===== src/rtl/dds_cmd_pkg.sv =====
// dds_cmd_pkg
//   Shared definitions for the multi-channel DDS command parser:
//   opcode values carried in the command byte high nibble, the reply
//   codes sent back over the UART, the parser state encoding, and a
//   helper that checks whether a command byte is acceptable.
package dds_cmd_pkg;

  localparam logic [3:0] OP_WRITE   = 4'h1;
  localparam logic [3:0] OP_ENABLE  = 4'h2;
  localparam logic [3:0] OP_DISABLE = 4'h3;
  localparam logic [3:0] OP_SET     = 4'h4;
  localparam logic [3:0] OP_READ    = 4'h5;

  localparam logic [7:0] RESP_ACK = 8'h06;
  localparam logic [7:0] RESP_NAK = 8'h15;

  typedef enum logic [2:0] {
    S_IDLE,
    S_PAYLOAD,
    S_EXEC,
    S_READ_TX,
    S_RESP
  } state_t;

  // A command is accepted only when both the opcode is known and the
  // channel nibble addresses an existing channel.
  function automatic logic cmd_valid(input logic [7:0] b, input int num_ch);
    logic op_ok;
    op_ok = (b[7:4] >= OP_WRITE) && (b[7:4] <= OP_READ);
    return op_ok && (int'(b[3:0]) < num_ch);
  endfunction

endpackage


===== src/rtl/dds_byte_timeout.sv =====
// dds_byte_timeout
//   Loadable down-counter. A kick reloads it to CYCLES; afterwards it
//   counts down to zero and stops.
//   Ports:
//     clk, rst  - clock, synchronous active-high reset (counter -> 0)
//     kick      - reload the counter to CYCLES
//     expired   - high in the last counting cycle (count==1, no kick),
//                 i.e. CYCLES cycles have elapsed since the last kick
//     active    - high while the counter is non-zero
module dds_byte_timeout #(
  parameter int CYCLES = 1200000
) (
  input  logic clk,
  input  logic rst,
  input  logic kick,
  output logic expired,
  output logic active
);

  localparam int CNT_W = (CYCLES > 1) ? $clog2(CYCLES + 1) : 1;

  logic [CNT_W-1:0] count;

  always_ff @(posedge clk) begin
    if (rst) begin
      count <= '0;
    end else if (kick) begin
      count <= CNT_W'(CYCLES);
    end else if (count != '0) begin
      count <= count - 1'b1;
    end
  end

  assign expired = (count == CNT_W'(1)) && !kick;
  assign active  = (count != '0);

endmodule


===== src/rtl/dds_cmd_parser.sv =====
// dds_cmd_parser
//   Framed byte-command decoder sitting between a UART and NUM_CH DDS
//   phase-accumulator cores. Every command is answered with ACK or NAK;
//   truncated WRITE frames are abandoned after an inter-byte timeout.
//   Ports:
//     clk, rst   - clock, synchronous active-high reset
//     received   - one-cycle strobe, rx_byte valid
//     rx_byte    - received byte
//     transmit   - one-cycle strobe, tx_byte valid
//     tx_byte    - byte to send, held until the next transmit
//     tx_busy    - UART transmitter busy
//     en         - per-channel output enable
//     m          - tuning words, channel c at [c*W +: W]
//     set        - per-channel one-cycle load strobe
//     error      - high for ERR_HOLD_CYCLES after the latest NAK
import dds_cmd_pkg::*;

module dds_cmd_parser #(
  parameter int NUM_CH          = 4,
  parameter int WORD_BYTES      = 4,
  parameter int TIMEOUT_CYCLES  = 1200000,
  parameter int ERR_HOLD_CYCLES = 12000000
) (
  input  logic                         clk,
  input  logic                         rst,
  input  logic                         received,
  input  logic [7:0]                   rx_byte,
  output logic                         transmit,
  output logic [7:0]                   tx_byte,
  input  logic                         tx_busy,
  output logic [NUM_CH-1:0]            en,
  output logic [NUM_CH*8*WORD_BYTES-1:0] m,
  output logic [NUM_CH-1:0]            set,
  output logic                         error
);

  localparam int W    = 8 * WORD_BYTES;
  localparam int CH_W = (NUM_CH > 1) ? $clog2(NUM_CH) : 1;
  localparam int BI_W = (WORD_BYTES > 1) ? $clog2(WORD_BYTES) : 1;
  localparam logic [BI_W-1:0] LAST_IDX = BI_W'(WORD_BYTES - 1);

  state_t            state;
  logic [3:0]        op_q;
  logic [CH_W-1:0]   ch_q;
  logic [BI_W-1:0]   byte_idx;
  logic [BI_W-1:0]   rd_cnt;
  logic [7:0]        resp_q;
  logic [W-1:0]      shadow;
  logic [W-1:0]      txsh;
  logic [W-1:0]      words [NUM_CH];

  logic cmd_ok;
  logic cmd_write;
  logic tx_free;
  logic to_kick;
  logic to_expired;
  logic to_active;
  logic nak_now;
  logic err_active;
  logic err_expired;
  logic unused_ok;

  assign cmd_ok    = cmd_valid(rx_byte, NUM_CH);
  assign cmd_write = (rx_byte[7:4] == OP_WRITE);

  // transmit is registered, so in the cycle right after a strobe the UART
  // has not yet had a chance to raise tx_busy; skip that cycle.
  assign tx_free = !tx_busy && !transmit;

  // The inter-byte timer restarts on the WRITE command byte and on every
  // payload byte; it is only consulted while collecting payload.
  assign to_kick = received &&
                   (((state == S_IDLE) && cmd_ok && cmd_write) ||
                    (state == S_PAYLOAD));

  assign nak_now = ((state == S_IDLE) && received && !cmd_ok) ||
                   ((state == S_PAYLOAD) && !received && to_expired);

  dds_byte_timeout #(
    .CYCLES (TIMEOUT_CYCLES)
  ) u_frame_timeout (
    .clk     (clk),
    .rst     (rst),
    .kick    (to_kick),
    .expired (to_expired),
    .active  (to_active)
  );

  // Every NAK decision reloads the full error hold.
  dds_byte_timeout #(
    .CYCLES (ERR_HOLD_CYCLES)
  ) u_err_hold (
    .clk     (clk),
    .rst     (rst),
    .kick    (nak_now),
    .expired (err_expired),
    .active  (err_active)
  );

  assign error     = err_active;
  assign unused_ok = &{1'b0, to_active, err_expired};

  for (genvar c = 0; c < NUM_CH; c++) begin : g_m
    assign m[c*W +: W] = words[c];
  end

  always_ff @(posedge clk) begin
    if (rst) begin
      state    <= S_IDLE;
      op_q     <= '0;
      ch_q     <= '0;
      byte_idx <= '0;
      rd_cnt   <= '0;
      resp_q   <= '0;
      transmit <= 1'b0;
      tx_byte  <= '0;
      set      <= '0;
      en       <= '0;
      for (int i = 0; i < NUM_CH; i++) begin
        words[i] <= '0;
      end
    end else begin
      transmit <= 1'b0;
      set      <= '0;

      case (state)
        S_IDLE: begin
          if (received) begin
            op_q <= rx_byte[7:4];
            ch_q <= rx_byte[CH_W-1:0];
            if (!cmd_ok) begin
              resp_q <= RESP_NAK;
              state  <= S_RESP;
            end else if (cmd_write) begin
              byte_idx <= '0;
              state    <= S_PAYLOAD;
            end else begin
              state <= S_EXEC;
            end
          end
        end

        S_PAYLOAD: begin
          if (received) begin
            for (int b = 0; b < WORD_BYTES; b++) begin
              if (byte_idx == BI_W'(b)) begin
                shadow[8*b +: 8] <= rx_byte;
              end
            end
            byte_idx <= byte_idx + 1'b1;
            if (byte_idx == LAST_IDX) begin
              state <= S_EXEC;
            end
          end else if (to_expired) begin
            // Partial shadow is simply abandoned; words[] never sees it.
            resp_q <= RESP_NAK;
            state  <= S_RESP;
          end
        end

        S_EXEC: begin
          resp_q <= RESP_ACK;
          case (op_q)
            OP_WRITE:   words[ch_q] <= shadow;
            OP_ENABLE:  en[ch_q]    <= 1'b1;
            OP_DISABLE: en[ch_q]    <= 1'b0;
            OP_SET:     set[ch_q]   <= 1'b1;
            OP_READ: begin
              txsh   <= words[ch_q];
              rd_cnt <= '0;
            end
            default: ;
          endcase
          // The ACK goes out straight from here when the UART is free,
          // giving a two-cycle turnaround from the last frame byte.
          if (op_q == OP_READ) begin
            state <= S_READ_TX;
          end else if (tx_free) begin
            transmit <= 1'b1;
            tx_byte  <= RESP_ACK;
            state    <= S_IDLE;
          end else begin
            state <= S_RESP;
          end
        end

        S_READ_TX: begin
          if (tx_free) begin
            transmit <= 1'b1;
            tx_byte  <= txsh[7:0];
            txsh     <= txsh >> 8;
            rd_cnt   <= rd_cnt + 1'b1;
            if (rd_cnt == LAST_IDX) begin
              resp_q <= RESP_ACK;
              state  <= S_RESP;
            end
          end
        end

        S_RESP: begin
          if (tx_free) begin
            transmit <= 1'b1;
            tx_byte  <= resp_q;
            state    <= S_IDLE;
          end
        end

        default: state <= S_IDLE;
      endcase
    end
  end

endmodule


===== config.mk =====
export PLATFORM = ihp-sg13g2
export DESIGN_NAME = dds_cmd_parser
export DESIGN_NICKNAME = d
export VERILOG_FILES = /design/src/rtl/dds_cmd_pkg.sv /design/src/rtl/dds_byte_timeout.sv /design/src/rtl/dds_cmd_parser.sv
export SDC_FILE = /design/constraint.sdc
export NUM_CORES = 1
export LEC_CHECK = 0
export ABC_CLOCK_PERIOD_IN_PS = 2200
export BUFFER_PORTS_ARGS = -buffer_cell sg13g2_buf_2
export CAP_MARGIN = 40
export CORE_UTILIZATION = 25
export CTS_CLUSTER_DIAMETER = 80
export CTS_CLUSTER_SIZE = 8
export DETAILED_ROUTE_END_ITERATION = 8
export PLACE_DENSITY_LB_ADDON = 0.3
export SLEW_MARGIN = 20
export SYNTH_ARGS = -nofsm -noshare
export SYNTH_HDL_FRONTEND = slang
export SYNTH_SLANG_ARGS = --single-unit

===== constraint.sdc =====
create_clock -name clk -period 2.2 [get_ports clk]
set_clock_uncertainty 0.2 [all_clocks]
set_input_delay 0.11 -clock clk [delete_from_list [all_inputs] [get_ports clk]]
set_output_delay 0.11 -clock clk [all_outputs]
set_load 0.005 [all_outputs]

* Word-level counts from Yosys, hierarchy flattened
Memory sizes are Yosys's and may differ from the RTL's. A register that Yosys moved wholly into a read port is not among the register bits.
Cells that the tools add are included.
** Storage, ports and cells
- Memories :: 1
- Bits in writable memories :: 128
- Bits of input ports :: 12
- Memory bits (read-only) :: 0
- Word-level logic and storage cells :: 168
- Output and inout bits :: 146
- Register bits :: 147
- Latch bits :: 0
** Memory list
- words :: depth 4, width 32, rd ports 5, clocked after Yosys merged registers in 1, write ports 4, RTL line dds_cmd_parser.sv:50 : logic [W-1:0] words [NUM_CH];
** Operators by class
- Add/sub/neg operators :: 4
- Reductions and logical operators :: 47
- Bitwise logic cells :: 6
- Magnitude comparators :: 5
- Multipliers :: 0
- Mux-type cells :: 56
- Eq/ne operators :: 30
- Shift operators :: 0
- Div/mod/pow operators :: 0
** Operator list (number)
- two-way mux 32 bit :: 3
- two-way mux 8 bit :: 10
- case mux 32 bit (2 select lines) :: 1
- two-way mux 24 bit :: 2
- two-way mux 21 bit :: 2
- case mux 8 bit (4 select lines) :: 1
- OR reduction 32 bit :: 1
- two-way mux 3 bit :: 10
- != test 2 bit (second input constant) :: 13
- case mux 8 bit (3 select lines) :: 1
- nonzero test 24 bit :: 1
- subtractor 24 x 1 -> 24 bit (second input constant) :: 1
- == test 21 x 1 -> 1 bit (second input constant) :: 1
- nonzero test 21 bit :: 1
- subtractor 21 x 1 -> 21 bit (second input constant) :: 1
- two-way mux 2 bit :: 10
- AND reduction 4 bit :: 5
- case mux 3 bit (5 select lines) :: 1
- logical AND 1 bit :: 12
- two-way mux 1 bit :: 10
- AND reduction 5 bit :: 2
- nonzero test 2 bit :: 5
- == test 4 x 1 -> 1 bit (second input constant) :: 2
- == test 4 x 2 -> 1 bit (second input constant) :: 2
- other kinds (34) :: 50

* Longest topological paths before layout
Gate-level depths: netlist of run 1.
- Depth after elaboration :: 12
- Gate-level depth with buffers :: 9
- Gate-level depth less buffers :: 7

* By module
From an unflattened synthesis of run 1, not the netlist that was laid out.
** Second synthesis, totals
- Cells, all modules :: 1233
- Area, all modules :: 23033.7 µm²
** By module, submodules not included
- dds_cmd_parser :: area an instance 18762.6 µm², instances 1, seq. area each 11120.5 µm², cells each 977
- dds_byte_timeout at u_err_hold :: area an instance 2262.6 µm², instances 1, seq. area each 1175.7 µm², cells each 133
- dds_byte_timeout at u_frame_timeout :: area an instance 2008.5 µm², instances 1, seq. area each 1028.8 µm², cells each 123

* Least setup slack after synthesis of run 1
No wires, ideal clock.
- Path type :: reg-to-reg
- From :: register u_frame_timeout.count[11]
- To :: register state[0]
- Path buffers :: 2
- Arrival :: 1.262 ns
- Cell stages (with the launch flop) :: 9
- Library setup time :: 0.124 ns
- Period minus slack after synthesis :: 1.586 ns
- Setup slack :: 0.614 ns
- Required time :: 1.876 ns
- Cells stage by stage :: dfrbpq_1 -> or4_1 -> buf_4 -> nor4_2 -> nand4_1 -> a221oi_1 -> buf_2 -> nand3_1 -> a21oi_2
** Between the ends
- Cells in the longest elaborated chain, start to end :: 4
** RTL lines
- start: declaration :: RTL line dds_byte_timeout.sv:22 : logic [CNT_W-1:0] count;
- start signal: assignment :: RTL line dds_byte_timeout.sv:28 : count <= CNT_W'(CYCLES);
- start signal: assignment :: RTL line dds_byte_timeout.sv:30 : count <= count - 1'b1;
- == test 21 x 1 -> 1 bit :: RTL line dds_byte_timeout.sv:34 : assign expired = (count == CNT_W'(1)) && !kick;
- logical AND 1 bit :: RTL line dds_byte_timeout.sv:34
- != test 3 bit (no source line)
- AND reduction 6 bit (no source line)
- end signal: assignment :: RTL line dds_cmd_parser.sv:109 : state <= S_IDLE;
- end signal: assignment :: RTL line dds_cmd_parser.sv:133 : state <= S_RESP;
- end signal: assignment :: RTL line dds_cmd_parser.sv:136 : state <= S_PAYLOAD;
- end: declaration :: RTL line dds_cmd_parser.sv:42 : state_t state;
Every way passes these cells.
A chain may end at the register's enable or synchronous reset.

* Worst setup path after layout of run 1
- From :: input rx_byte[4]
- To :: register byte_idx[0]
** Between the ends
- Cells in the longest elaborated chain, start to end :: 5
- Elaborated cells on any way between the ends :: 8
- Those cells by class :: order compare (2); eq/ne (3); reduce/logical (3)
** RTL lines
- start: declaration :: RTL line dds_cmd_parser.sv:27 : input logic [7:0] rx_byte,
- greater-or-equal comparator 4 x 1 -> 1 bit or less-or-equal comparator 4 x 3 -> 1 bit (tied branches) :: RTL line dds_cmd_pkg.sv:29 : op_ok = (b[7:4] >= OP_WRITE) && (b[7:4] <= OP_READ);
- logical AND 1 bit :: RTL line dds_cmd_pkg.sv:29
- logical AND 1 bit :: RTL line dds_cmd_pkg.sv:30 : return op_ok && (int'(b[3:0]) < num_ch);
- != test 2 bit (no source line)
- AND reduction 5 bit (no source line) *
- end signal: assignment :: RTL line dds_cmd_parser.sv:150 : byte_idx <= byte_idx + 1'b1;
- end: declaration :: RTL line dds_cmd_parser.sv:45 : logic [BI_W-1:0] byte_idx;
Every way passes the cells marked *; elsewhere a longest branch is shown, timed or not.

==> results of run 1 <==
[final timing paths]
path | cells after the start | end | slack, ns | from
setup / recovery | 9 | byte_idx[0] | 0.23 | rx_byte[4]
hold / removal | 1 | u_err_hold.count[0] | 0.09 | u_err_hold.count[0]
setup reg to reg | 8 | words[2][24] | 0.26 | op_q[1]
hold reg to reg | 1 | u_err_hold.count[0] | 0.09 | u_err_hold.count[0]
[per-stage QoR]
stage	power, mW	hold WS (ns)
after floorplan	7.95	0.0158
after global placement	8.15	0.0779
after detailed placement	8.16	0.0846
after CTS	13.1	0.0929
after global routing	13.4	0.108
final	13.1	0.0904
[layout make-up]
type,instances,area (sq um)
clock buffers,50,2270
fillers,6099,64100
inverters,16,88.9
repair buffers,290,2740
tie cells,272,1970
clock inverters,8,47.2
flip-flops and latches,272,13300
multi-input cells,865,9480
[Yosys cell counts (5+ instances only)]
| cell | number |
|---|---|
| a21oi_1 | 94 |
| a22oi_1 | 7 |
| and2_1 | 8 |
| buf_1 | 57 |
| buf_2 | 36 |
| dfrbpq_1 | 272 |
| inv_1 | 15 |
| mux2_1 | 93 |
| mux4_1 | 32 |
| nand2_1 | 205 |
| nand2b_1 | 118 |
| nand3_1 | 15 |
| nand4_1 | 5 |
| nor2_1 | 59 |
| nor2b_1 | 16 |
| nor3_1 | 14 |
| nor3_2 | 5 |
| nor4_1 | 12 |
| o21ai_1 | 120 |
| or2_1 | 13 |
| or3_1 | 10 |
| or4_1 | 8 |
| xnor2_1 | 6 |
| xor2_1 | 7 |
[state kept, by name (all words and copies together) (netlist names), named ones only]
name	flops
ch_q	2
shadow	32
words	128
txsh	32
state	3
en	4
set	4
resp_q	3
byte_idx	2
tx_byte	8
u_frame_timeout.count	21
rd_cnt	2
op_q	4
u_err_hold.count	24
transmit	1
[placed cells by master, fill, tap and decap left out, drive strengths merged]
cell type / instances
or2: 13
a221oi: 4
a22oi: 7
o21ai: 120
nor2b: 16
a21o: 3
nand4: 5
xnor2: 6
dfrbpq: 272
and3: 1
inv: 24
dlygate4sd3: 10
nand3: 15
or3: 10
and2: 8
nor2: 60
xor2: 7
tiehi: 272
nand3b: 2
mux2: 93
nand2b: 118
mux4: 32
and4: 2
buf: 330
nor4: 16
nand2: 205
or4: 8
nor3: 19
a21oi: 95
[metal layers]
layer | vias to the layer above | global-route usage [%] | share of wire, %
Metal2 | 4477 | 14.7 | 52
Metal4 | 0 | 0.0826 | 1.5
Metal1 | 5319 | - | -
Metal3 | 128 | 10.3 | 46
Metal5 | - | 0 | 0
[power by group through the flow]
stage	Sequential (mW)	Combinational [mW]	Clock [mW]
floorplan	7.08	0.875	0
global placement	7.11	1.04	0
detailed placement	7.12	1.05	0
CTS	7.06	1.06	5.00
global route	7.08	1.18	5.19
finish	7.06	1.08	4.94
[logic make-up after synthesis]
family,Yosys count,share of synthesized area (%)
other,1,0.0306
and+or+nand+nor,498,18.0
DFF,272,56.2
AOI/OAI and AO/OA,229,8.98
buffers and inverters,112,3.72
xor gates and xnor gates,13,0.796
muxes,125,12.3
==> results.md, run 1 <==
- Status: completed
- Final Setup Violations: 0
- Critical-path cell list: dlygate4sd3_1, buf_2, inv_1, nor4_1, a21oi_1, or3_1, nand2b_1, buf_1, o21ai_1
- Area growth, synth to finish: 26.3%
- Worst Path Arrival: between 1.5 and 2 ns
- Tap Count: 0
- Placed Instance Area: 0.0275 sq mm
- Fin. Hold Viols: 0
- Row count: 81
- Metal2 WL: 29100 um
- Crit Path Max Fanout: 8
- Post-DRT Antenna Nets: 0
- Seq/Total Area, Yosys: a little under three fifths
- Sequential Power Share: 54.0%
- Cts-stage hold buffer count: 10
- WL Metal3: around 26000 um
- Syn Inst Count: roughly 1.3k
- Placed cell count: between 1.5k and 2k
- Latest clock arrival within the worst-skew pair: between 0.2 and 0.3 ns
- CTS Sinks: ~270
- Die Ht: between 300 and 400 um
- Family with the most delay on the worst path: buffers and inverters
- Antenna violations before repair: 0
- Layout net count: 1774
- Gr ovfl total: 0
- First-pass GRT wire length: about 80000 um
- Crit-path max cell delay: about 0.36 ns
- Sw Ratio: roughly 18%
- DR WL/cell: about 32 um
- Crit path buffers/inverters: 4
- Pins Over Slew Limit: 0
- 1st-iter DRT viols: between 400 and 500
- Max-cap violations: 0
- Worst Path Class, Setup: primary input to flip-flop
- Warnings from Yosys: 1
- Starting density of the core: 25.2%
- Ratio of cells with drive above 1 in the final layout: around 14%
- Clk pin slew, worst setup/hold paths: ~0.020 ns
- TritonCTS Buffers: 45
- Vias in the first global route: approximately 10k
- Switching power: ~2.3 mW
- Setup TNS: 0 ns
- Hold Crit Class: flip-flop to flip-flop
- Root Driver: buf_16
- # DRC: 0
- Finished Layout Cells: approximately 1.8k
- Crit path time final: slightly below 2 ns
- Hpwl dp: between 40000 and 50000 um
- Int Pwr: 10.8 mW
- Die extent in x: between 300 and 400 um
- Distinct cells, synth: 36
- Total track usage: under 10%
- Worst-Margin Slew: between 0.4 and 0.5 ns
- Final Worst Setup Slack: around 0.23 ns
- I/O Buffers: 157
- Max clock buf depth: 3
- Critical Path End Type: flip-flop
- Setup crit start kind: primary input
- Leakage power total: roughly 4200 nW
- Clock network fraction of total power: ~38%
- Total inserted antenna cells: 0
- Peak supply drop: approximately 18000 uV
- Core footprint: between 0.09 and 0.1 sq mm
- DR vias/cell: ~5.6
- Synth Register Bits: between 200 and 300
- Max-fanout violation count: 0
- PwrDens: between 400 and 500 mW/mm^2
- Final Wtd Congestion: between 0.5 and 0.6
- Post-Syn Area: 0.0237 sq mm
- TritonRoute pass-1 iters: 4
- Htree depth: 3
- Largest cells by area after synthesis: dfrbpq_1 (56%), mux2_1 (7.1%), nand2_1 (6.3%), mux4_1 (5.1%), o21ai_1 (4.6%)
- I/O pin count: between 150 and 200
- Max_slew headroom: around 80%
- Postcts setup bufs: 0
- Synth Flop Type: dfrbpq_1
- Share of the synthesized area in the top cell type: 56.2%
- Resized cells post-CTS: 0
- Post-Route WL: ~56000 um
- Crit share post-route: between 80% and 90%
- Fin area: between 0.02 and 0.03 sq mm
- Finished Core Util: between 30% and 40%
- Largest net degree at the start of global routing: 9
- Worst Path Required: around 2.2 ns
- Pre-CTS WS: between 0.2 and 0.25 ns
- Die area: 0.118 sq mm
- Metal4 WL: 829 um
- Comb pwr share: roughly 8.2%
- Fmax: ~0.5 GHz
- Via count: just under 10k
- RSZ-0062 raised after global routing: false
- Avg Synthesized Cell Area: roughly 19 sq um
- CTS tree: done
- Slowest-stage cell, CP: dlygate4sd3_1
- Post-synth top area cell: dfrbpq_1
No activity file was read; power rests on OpenSTA's default activity.
==> run 2, diff against run 1 <==
--- a/config.mk
+++ b/config.mk
@@ -8,11 +8,12 @@
 export ABC_CLOCK_PERIOD_IN_PS = 2200
 export BUFFER_PORTS_ARGS = -buffer_cell sg13g2_buf_2
 export CAP_MARGIN = 40
-export CORE_UTILIZATION = 25
+export CORE_UTILIZATION = 38
 export CTS_CLUSTER_DIAMETER = 80
 export CTS_CLUSTER_SIZE = 8
 export DETAILED_ROUTE_END_ITERATION = 8
 export PLACE_DENSITY_LB_ADDON = 0.3
+export SKIP_CTS_REPAIR_TIMING = 1
 export SLEW_MARGIN = 20
 export SYNTH_ARGS = -nofsm -noshare
 export SYNTH_HDL_FRONTEND = slang
==> results.md, run 2 (synthesis results as in run 1) <==
- Pins Over Slew Limit: 0 (unchanged)
- Hold Path Depth: 5 (+4)
- Clk pin slew, worst setup/hold paths: 0.03 ns (about the same)
- TritonCTS Buffers: 45 (unchanged)
- Status: completed
- Die extent in x: 285 um (-17%)
- Worst Path Class, Setup: flip-flop to flip-flop
- Layout net count: 1763 (-0.62%)
- Post-DRT Antenna Nets: 0 (unchanged)
- CTS tree: done
- Row count: 65 (-20%)
- R2R depth: 8 (unchanged)
- Placed cell count: 1694 (-0.65%)
- Leakage power total: 2140 nW (-49%)
- Die area: 0.0811 sq mm (-31%)
- Peak supply drop: 10500 uV (-42%)
- Register area: 0.0133 sq mm (unchanged)
- Crit Path Max Fanout: 8 (unchanged)
- Die Ht: 285 um (-17%)
- TritonRoute pass-1 iters: 4 (unchanged)
- Htree depth: 3 (unchanged)
- I/O Buffers: 157 (unchanged)
- Setup TNS: 0 ns (unchanged)
- RSZ-0062 raised after global routing: false
- Number of flip-flops in the largest register: 128 (unchanged)
- Worst-Margin Slew: 0.437 ns (-0.0410 ns)
- Worst Path Arrival: 1.97 ns (+0.05 ns)
- Crit path time final: 1.99 ns (+0.0174 ns)
- Hold Path End: u_frame_timeout.count[8]
- Biggest regs: words: 128 flops, shadow: 32 flops, txsh: 32 flops
- Post-Route WL: 50000 um (-11%)
- Largest net degree at the start of global routing: 9 (unchanged)
- Fmax: 0.502 GHz (-0.88%)
- PwrDens: 431 mW/mm^2 (-1.3%)
- DR WL/cell: 28.4 um (-9.8%)
- Hold Path Origin: received
- Worst reg2reg startpoint: op_q[1]
- Finished Layout Cells: 1757 (-0.90%)
- Tot Pwr: 12.7 mW (-2.8%)
- Pre-CTS WS: 0.241 ns (-0.00619 ns)
- Tap Count: 0 (unchanged)
- Core footprint: 0.0612 sq mm (-35%)
- Reg2reg setup slack: 0.21 ns (-0.05 ns)
- Vias in the first global route: 10.2k (-1.0%)
- CTS Sinks: 272 (unchanged)
- Layout fillers: 3554 (-42%)
- I/O pin count: 158 (unchanged)
- Top reg by flops: words
- 1st-iter DRT viols: 489 (+2.3%)
- DR vias/cell: 5.59 (about the same)
- Setup crit start kind: flip-flop
- Final Worst Setup Slack: 0.208 ns (-0.0174 ns)
- Antenna violations before repair: 0 (unchanged)
- Reg-to-Reg End: words[0][22]
- # DRC: 0 (unchanged)
- Total inserted antenna cells: 0 (unchanged)
- Max-cap violations: 0 (unchanged)
- Crit share post-route: 90.5% (+0.79 points)
- Critical Path End Type: flip-flop
- Setup crit start: op_q[1]
- Hold Slack: 0.0695 ns (-0.0210 ns)
- Max_slew headroom: 82.6% (+1.6 points)
- Fin. Hold Viols: 0 (unchanged)
- Starting density of the core: 38.7% (+14 points)
- Worst Path Required: 2.17 ns (+0.02 ns)
- Root Driver: buf_8
- Gr ovfl total: 0 (unchanged)
- Ratio of cells with drive above 1 in the final layout: 13.5% (-0.89 points)
- Total track usage: 7.97% (+1.8 points)
- Most frequent cells in the layout: dfrbpq_1 (272), tiehi (272), nand2_1 (205)
- Max-fanout violation count: 0 (unchanged)
- Latest clock arrival within the worst-skew pair: 0.31 ns (+0.03 ns)
- Final Setup Violations: 0 (unchanged)
- Area growth, synth to finish: 24.4%
- Final Wtd Congestion: 0.532 (+1.7%)
- Hold Crit Class: primary input to flip-flop
- Hpwl dp: 38800 um (-11%)
- Area of the multi-input gates: 0.00948 sq mm (unchanged)
- Max clock buf depth: 3 (unchanged)
- First-pass GRT wire length: 74900 um (-8.5%)
- Via count: 9828 (-0.97%)
==> run 2: changes by cell type in the layout (fill, tap and decap cells not counted) <==
cell,previous run,this run
inv_2,3,1
inv_4,0,1
buf_1,88,96
buf_2,174,169
buf_8,11,13
buf_16,50,41
inv_1,21,15
buf_4,7,2
==> run 2: critical path: stages (launching register included) <==
cell and delay (ns):
dfrbpq_1 0.19, nor2_1 0.16, nand3_1 0.28, nor4_1 0.32
buf_2 0.23, buf_2 0.17, buf_1 0.18, nand2_1 0.08
o21ai_1 0.04
==> run 2: power breakdown <==
group          switching [mW]  internal (mW)  total, mW
Combinational           0.572          0.487       1.06
Clock                    1.52           3.07       4.59
Sequential              0.110           6.95       7.06
Total                    2.20           10.5       12.7
==> run 2: cell type report <==
cell class | instances | share of cell area (%)
clock buffers | 52 | 7.19
multi-input cells | 865 | 32.2
flip-flops and latches | 272 | 45.2
inverters | 16 | 0.302
tie cells | 272 | 6.70
clock inverters | 1 | 0.0369
repair buffers | 279 | 8.38
==> run 2: worst max path at each step <==
stage | end | slack, ns | depth (start not counted)
after detailed placement | words[0][22] | 0.24 | 8
final | words[0][22] | 0.21 | 8
after CTS | words[0][24] | 0.23 | 8
after global routing | words[0][24] | 0.09 | 8
after floorplan | state[0] | 0.61 | 8
after global placement | words[0][21] | 0.25 | 8
==> run 2: routing by layer <==
layer	vias up	GRT usage, %	wire length [um]
Metal4	0	0	595
Metal2	4447	19.4	26700
Metal5	-	0	0
Metal1	5269	-	-
Metal3	112	13.1	22700
==> run 2: metrics by stage <==
stage	instance area, sq um	util, %
final	29500	48.1
after global routing	29500	48.1
after CTS	29300	47.9
after detailed placement	27200	44.4
after global placement	27200	44.4
after floorplan	25700	-
==> run 3, diff against run 2 <==
--- a/config.mk
+++ b/config.mk
@@ -17,4 +17,5 @@
 export SLEW_MARGIN = 20
 export SYNTH_ARGS = -nofsm -noshare
 export SYNTH_HDL_FRONTEND = slang
+export SYNTH_HIERARCHICAL = 1
 export SYNTH_SLANG_ARGS = --single-unit
==> results.md, run 3 <==
- Status: completed
- Worst Path Class, Setup: flip-flop to flip-flop
- Final Wtd Congestion: 0.554 (+4.1%)
- TritonRoute pass-1 iters: 5 (+1)
- Int Pwr: 11.4 mW (+8.3%)
- Top reg by flops: words
- Switching power: 3.11 mW (+41%)
- Most frequent cells in the layout: dfrbpq_1 (272), tiehi (272), buf_2 (177)
- Crit Path Max Fanout: 7 (-1)
- Tap Count: 0 (unchanged)
- Post-Syn Area: 0.0230 sq mm (-3.0%)
- # DRC: 0 (unchanged)
- Number of flip-flops in the largest register: 128 (unchanged)
- Crit share post-route: 92.7% (+2.2 points)
- Biggest regs: words: 128 flops, shadow: 32 flops, txsh: 32 flops
- Post-DRT Antenna Nets: 0 (unchanged)
- Pins Over Slew Limit: 0 (unchanged)
- RSZ-0062 raised after global routing: false
- Ratio of cells with drive above 1 in the final layout: 14.4% (+0.81 points)
- Metal4 WL: 1140 um (+91%)
- 1st-iter DRT viols: 561 (+15%)
- Fmax: 0.490 GHz (-2.4%)
- CTS Sinks: 272 (unchanged)
- Die area: 0.0790 sq mm (-2.6%)
- Max-cap violations: 0 (unchanged)
- Register area: 0.0133 sq mm (unchanged)
- Crit-path max cell delay: 0.20 ns (-0.12 ns)
- Starting density of the core: 38.8% (about the same)
- PwrDens: 503 mW/mm^2 (+17%)
- Pre-CTS WS: 0.151 ns (-0.0899 ns)
- WL Metal3: 22400 um (-1.5%)
- Worst Path Required: 2.19 ns (+0.02 ns)
- TritonCTS Buffers: 44 (-2.2%)
- Slowest-stage cell, CP: dfrbpq_1
- Htree depth: 3 (unchanged)
- Peak supply drop: 6770 uV (-36%)
- Setup TNS: 0 ns (unchanged)
- Crit path time final: 2.04 ns (+0.0479 ns)
- Comb pwr share: 15.2% (+6.9 points)
- Total inserted antenna cells: 0 (unchanged)
- I/O Buffers: 157 (unchanged)
- Fin. Hold Viols: 0 (unchanged)
- Via count: 10.0k (+2.0%)
- Setup crit start kind: flip-flop
- Latest clock arrival within the worst-skew pair: 0.31 ns (about the same)
- Vias in the first global route: 10.3k (+1.1%)
- Layout net count: 1753 (-0.57%)
- Avg Synthesized Cell Area: 18.7 sq um (-1.3%)
- CTS tree: done
- Final Setup Violations: 0 (unchanged)
- Sequential Power Share: 53.5% (-2.1 points)
- DR WL/cell: 28.9 um (+1.5%)
- Area growth, synth to finish: 25.3%
- Die Ht: 281 um (-1.3%)
- Antenna violations before repair: 0 (unchanged)
- Total track usage: 8.25% (+0.28 points)
- Layout fillers: 3411 (-4.0%)
- Critical Path End Type: flip-flop
- Syn Inst Count: 1229 (-1.7%)
- I/O pin count: 158 (unchanged)
- First-pass GRT wire length: 76000 um (+1.4%)
- Warnings from Yosys: 5 (+4)
- Metal2 WL: 27000 um (+1.1%)
- DR vias/cell: 5.73 (+2.5%)
- Hpwl dp: 39200 um (+1.1%)
- Hold Crit Class: primary input to flip-flop
- Largest net degree at the start of global routing: 9 (unchanged)
- Core footprint: 0.0593 sq mm (-3.1%)
- Sw Ratio: 21.4% (+4.1 points)
- Clock network fraction of total power: 31.3% (-4.8 points)
- Root Driver: buf_8
- Placed cell count: 1689 (-0.30%)
- Finished Layout Cells: 1748 (-0.51%)
- Row count: 64 (-1.5%)
- Die extent in x: 281 um (-1.3%)
- Max_slew headroom: 84.8% (+2.3 points)
- Area of the multi-input gates: 0.00810 sq mm (-15%)
- Gr ovfl total: 0 (unchanged)
- Max clock buf depth: 3 (unchanged)
- Post-Route WL: 50500 um (+1.0%)
- Worst Path Arrival: 2.03 ns (+0.06 ns)
- Top cell by count, worst path: nor2_1
- Critical-path cell list: nor3_1, and2_1, nand4_1, nor2_1, nand2b_1, nor4_1, a21o_1, buf_2, or2_1, buf_1, nor2_1
- Worst-Margin Slew: 0.381 ns (-0.0565 ns)
- Final Worst Setup Slack: 0.161 ns (-0.0479 ns)
- Max-fanout violation count: 0 (unchanged)
- Clk pin slew, worst setup/hold paths: 0.03 ns (about the same)
- Leakage power total: 2060 nW (-3.6%)
## run 3: power by group through the flow
stage | Clock, mW | Sequential (mW) | Combinational, mW
2_1_floorplan | 0 | 7.66 | 1.79
3_3_place_gp | 0 | 7.79 | 2.13
3_5_place_dp | 0 | 7.80 | 2.16
4_1_cts | 4.57 | 7.74 | 2.17
5_1_grt | 4.76 | 7.80 | 2.43
6_report | 4.54 | 7.75 | 2.20
## run 3: path summary, 6_finish.rpt
path | from | endpoint | slack (ns) | cells past startpoint
setup / recovery | u_frame_timeout/count[19] | u_err_hold/count[19] | 0.16 | 11
hold / removal | rx_byte[7] | op_q[3] | 0.005 | 4
setup reg to reg | u_frame_timeout/count[19] | u_err_hold/count[19] | 0.16 | 11
hold reg to reg | txsh[4] | txsh[4] | 0.08 | 2
## run 3: final cells by class
cell class              instances  area share (%)
inverters                     147            2.78
multi-input cells             721            28.1
repair buffers                283            8.76
flip-flops and latches        272            46.2
tie cells                     272            6.85
clock buffers                  50            7.19
clock inverters                 3          0.0567
## run 3: worst max-delay path: cells and delay by family (launching register included)
kind | cells | cell delay [ns]
flops | 1 | 0.20
compound gates | 1 | 0.15
buf+inv | 2 | 0.30
simple gates | 8 | 1.06
## run 3: per-stage QoR
step | utilization [%] | hold WS [ns] | power, mW | cell area (sq um)
floorplan | - | 0.0241 | 9.45 | 24900
global placement | 44.9 | 0.0731 | 9.92 | 26600
detailed placement | 44.9 | 0.0779 | 9.96 | 26600
CTS | 48.4 | -0.134 | 14.5 | 28700
global route | 48.6 | 0.0102 | 15.0 | 28800
finish | 48.6 | 0.00536 | 14.5 | 28800
## run 3: routing by layer
metal | global-route usage (%) | part of all wire, %
Metal5 | 0 | 0.026
Metal3 | 13.2 | 44
Metal4 | 0.168 | 2.3
Metal2 | 20.3 | 53
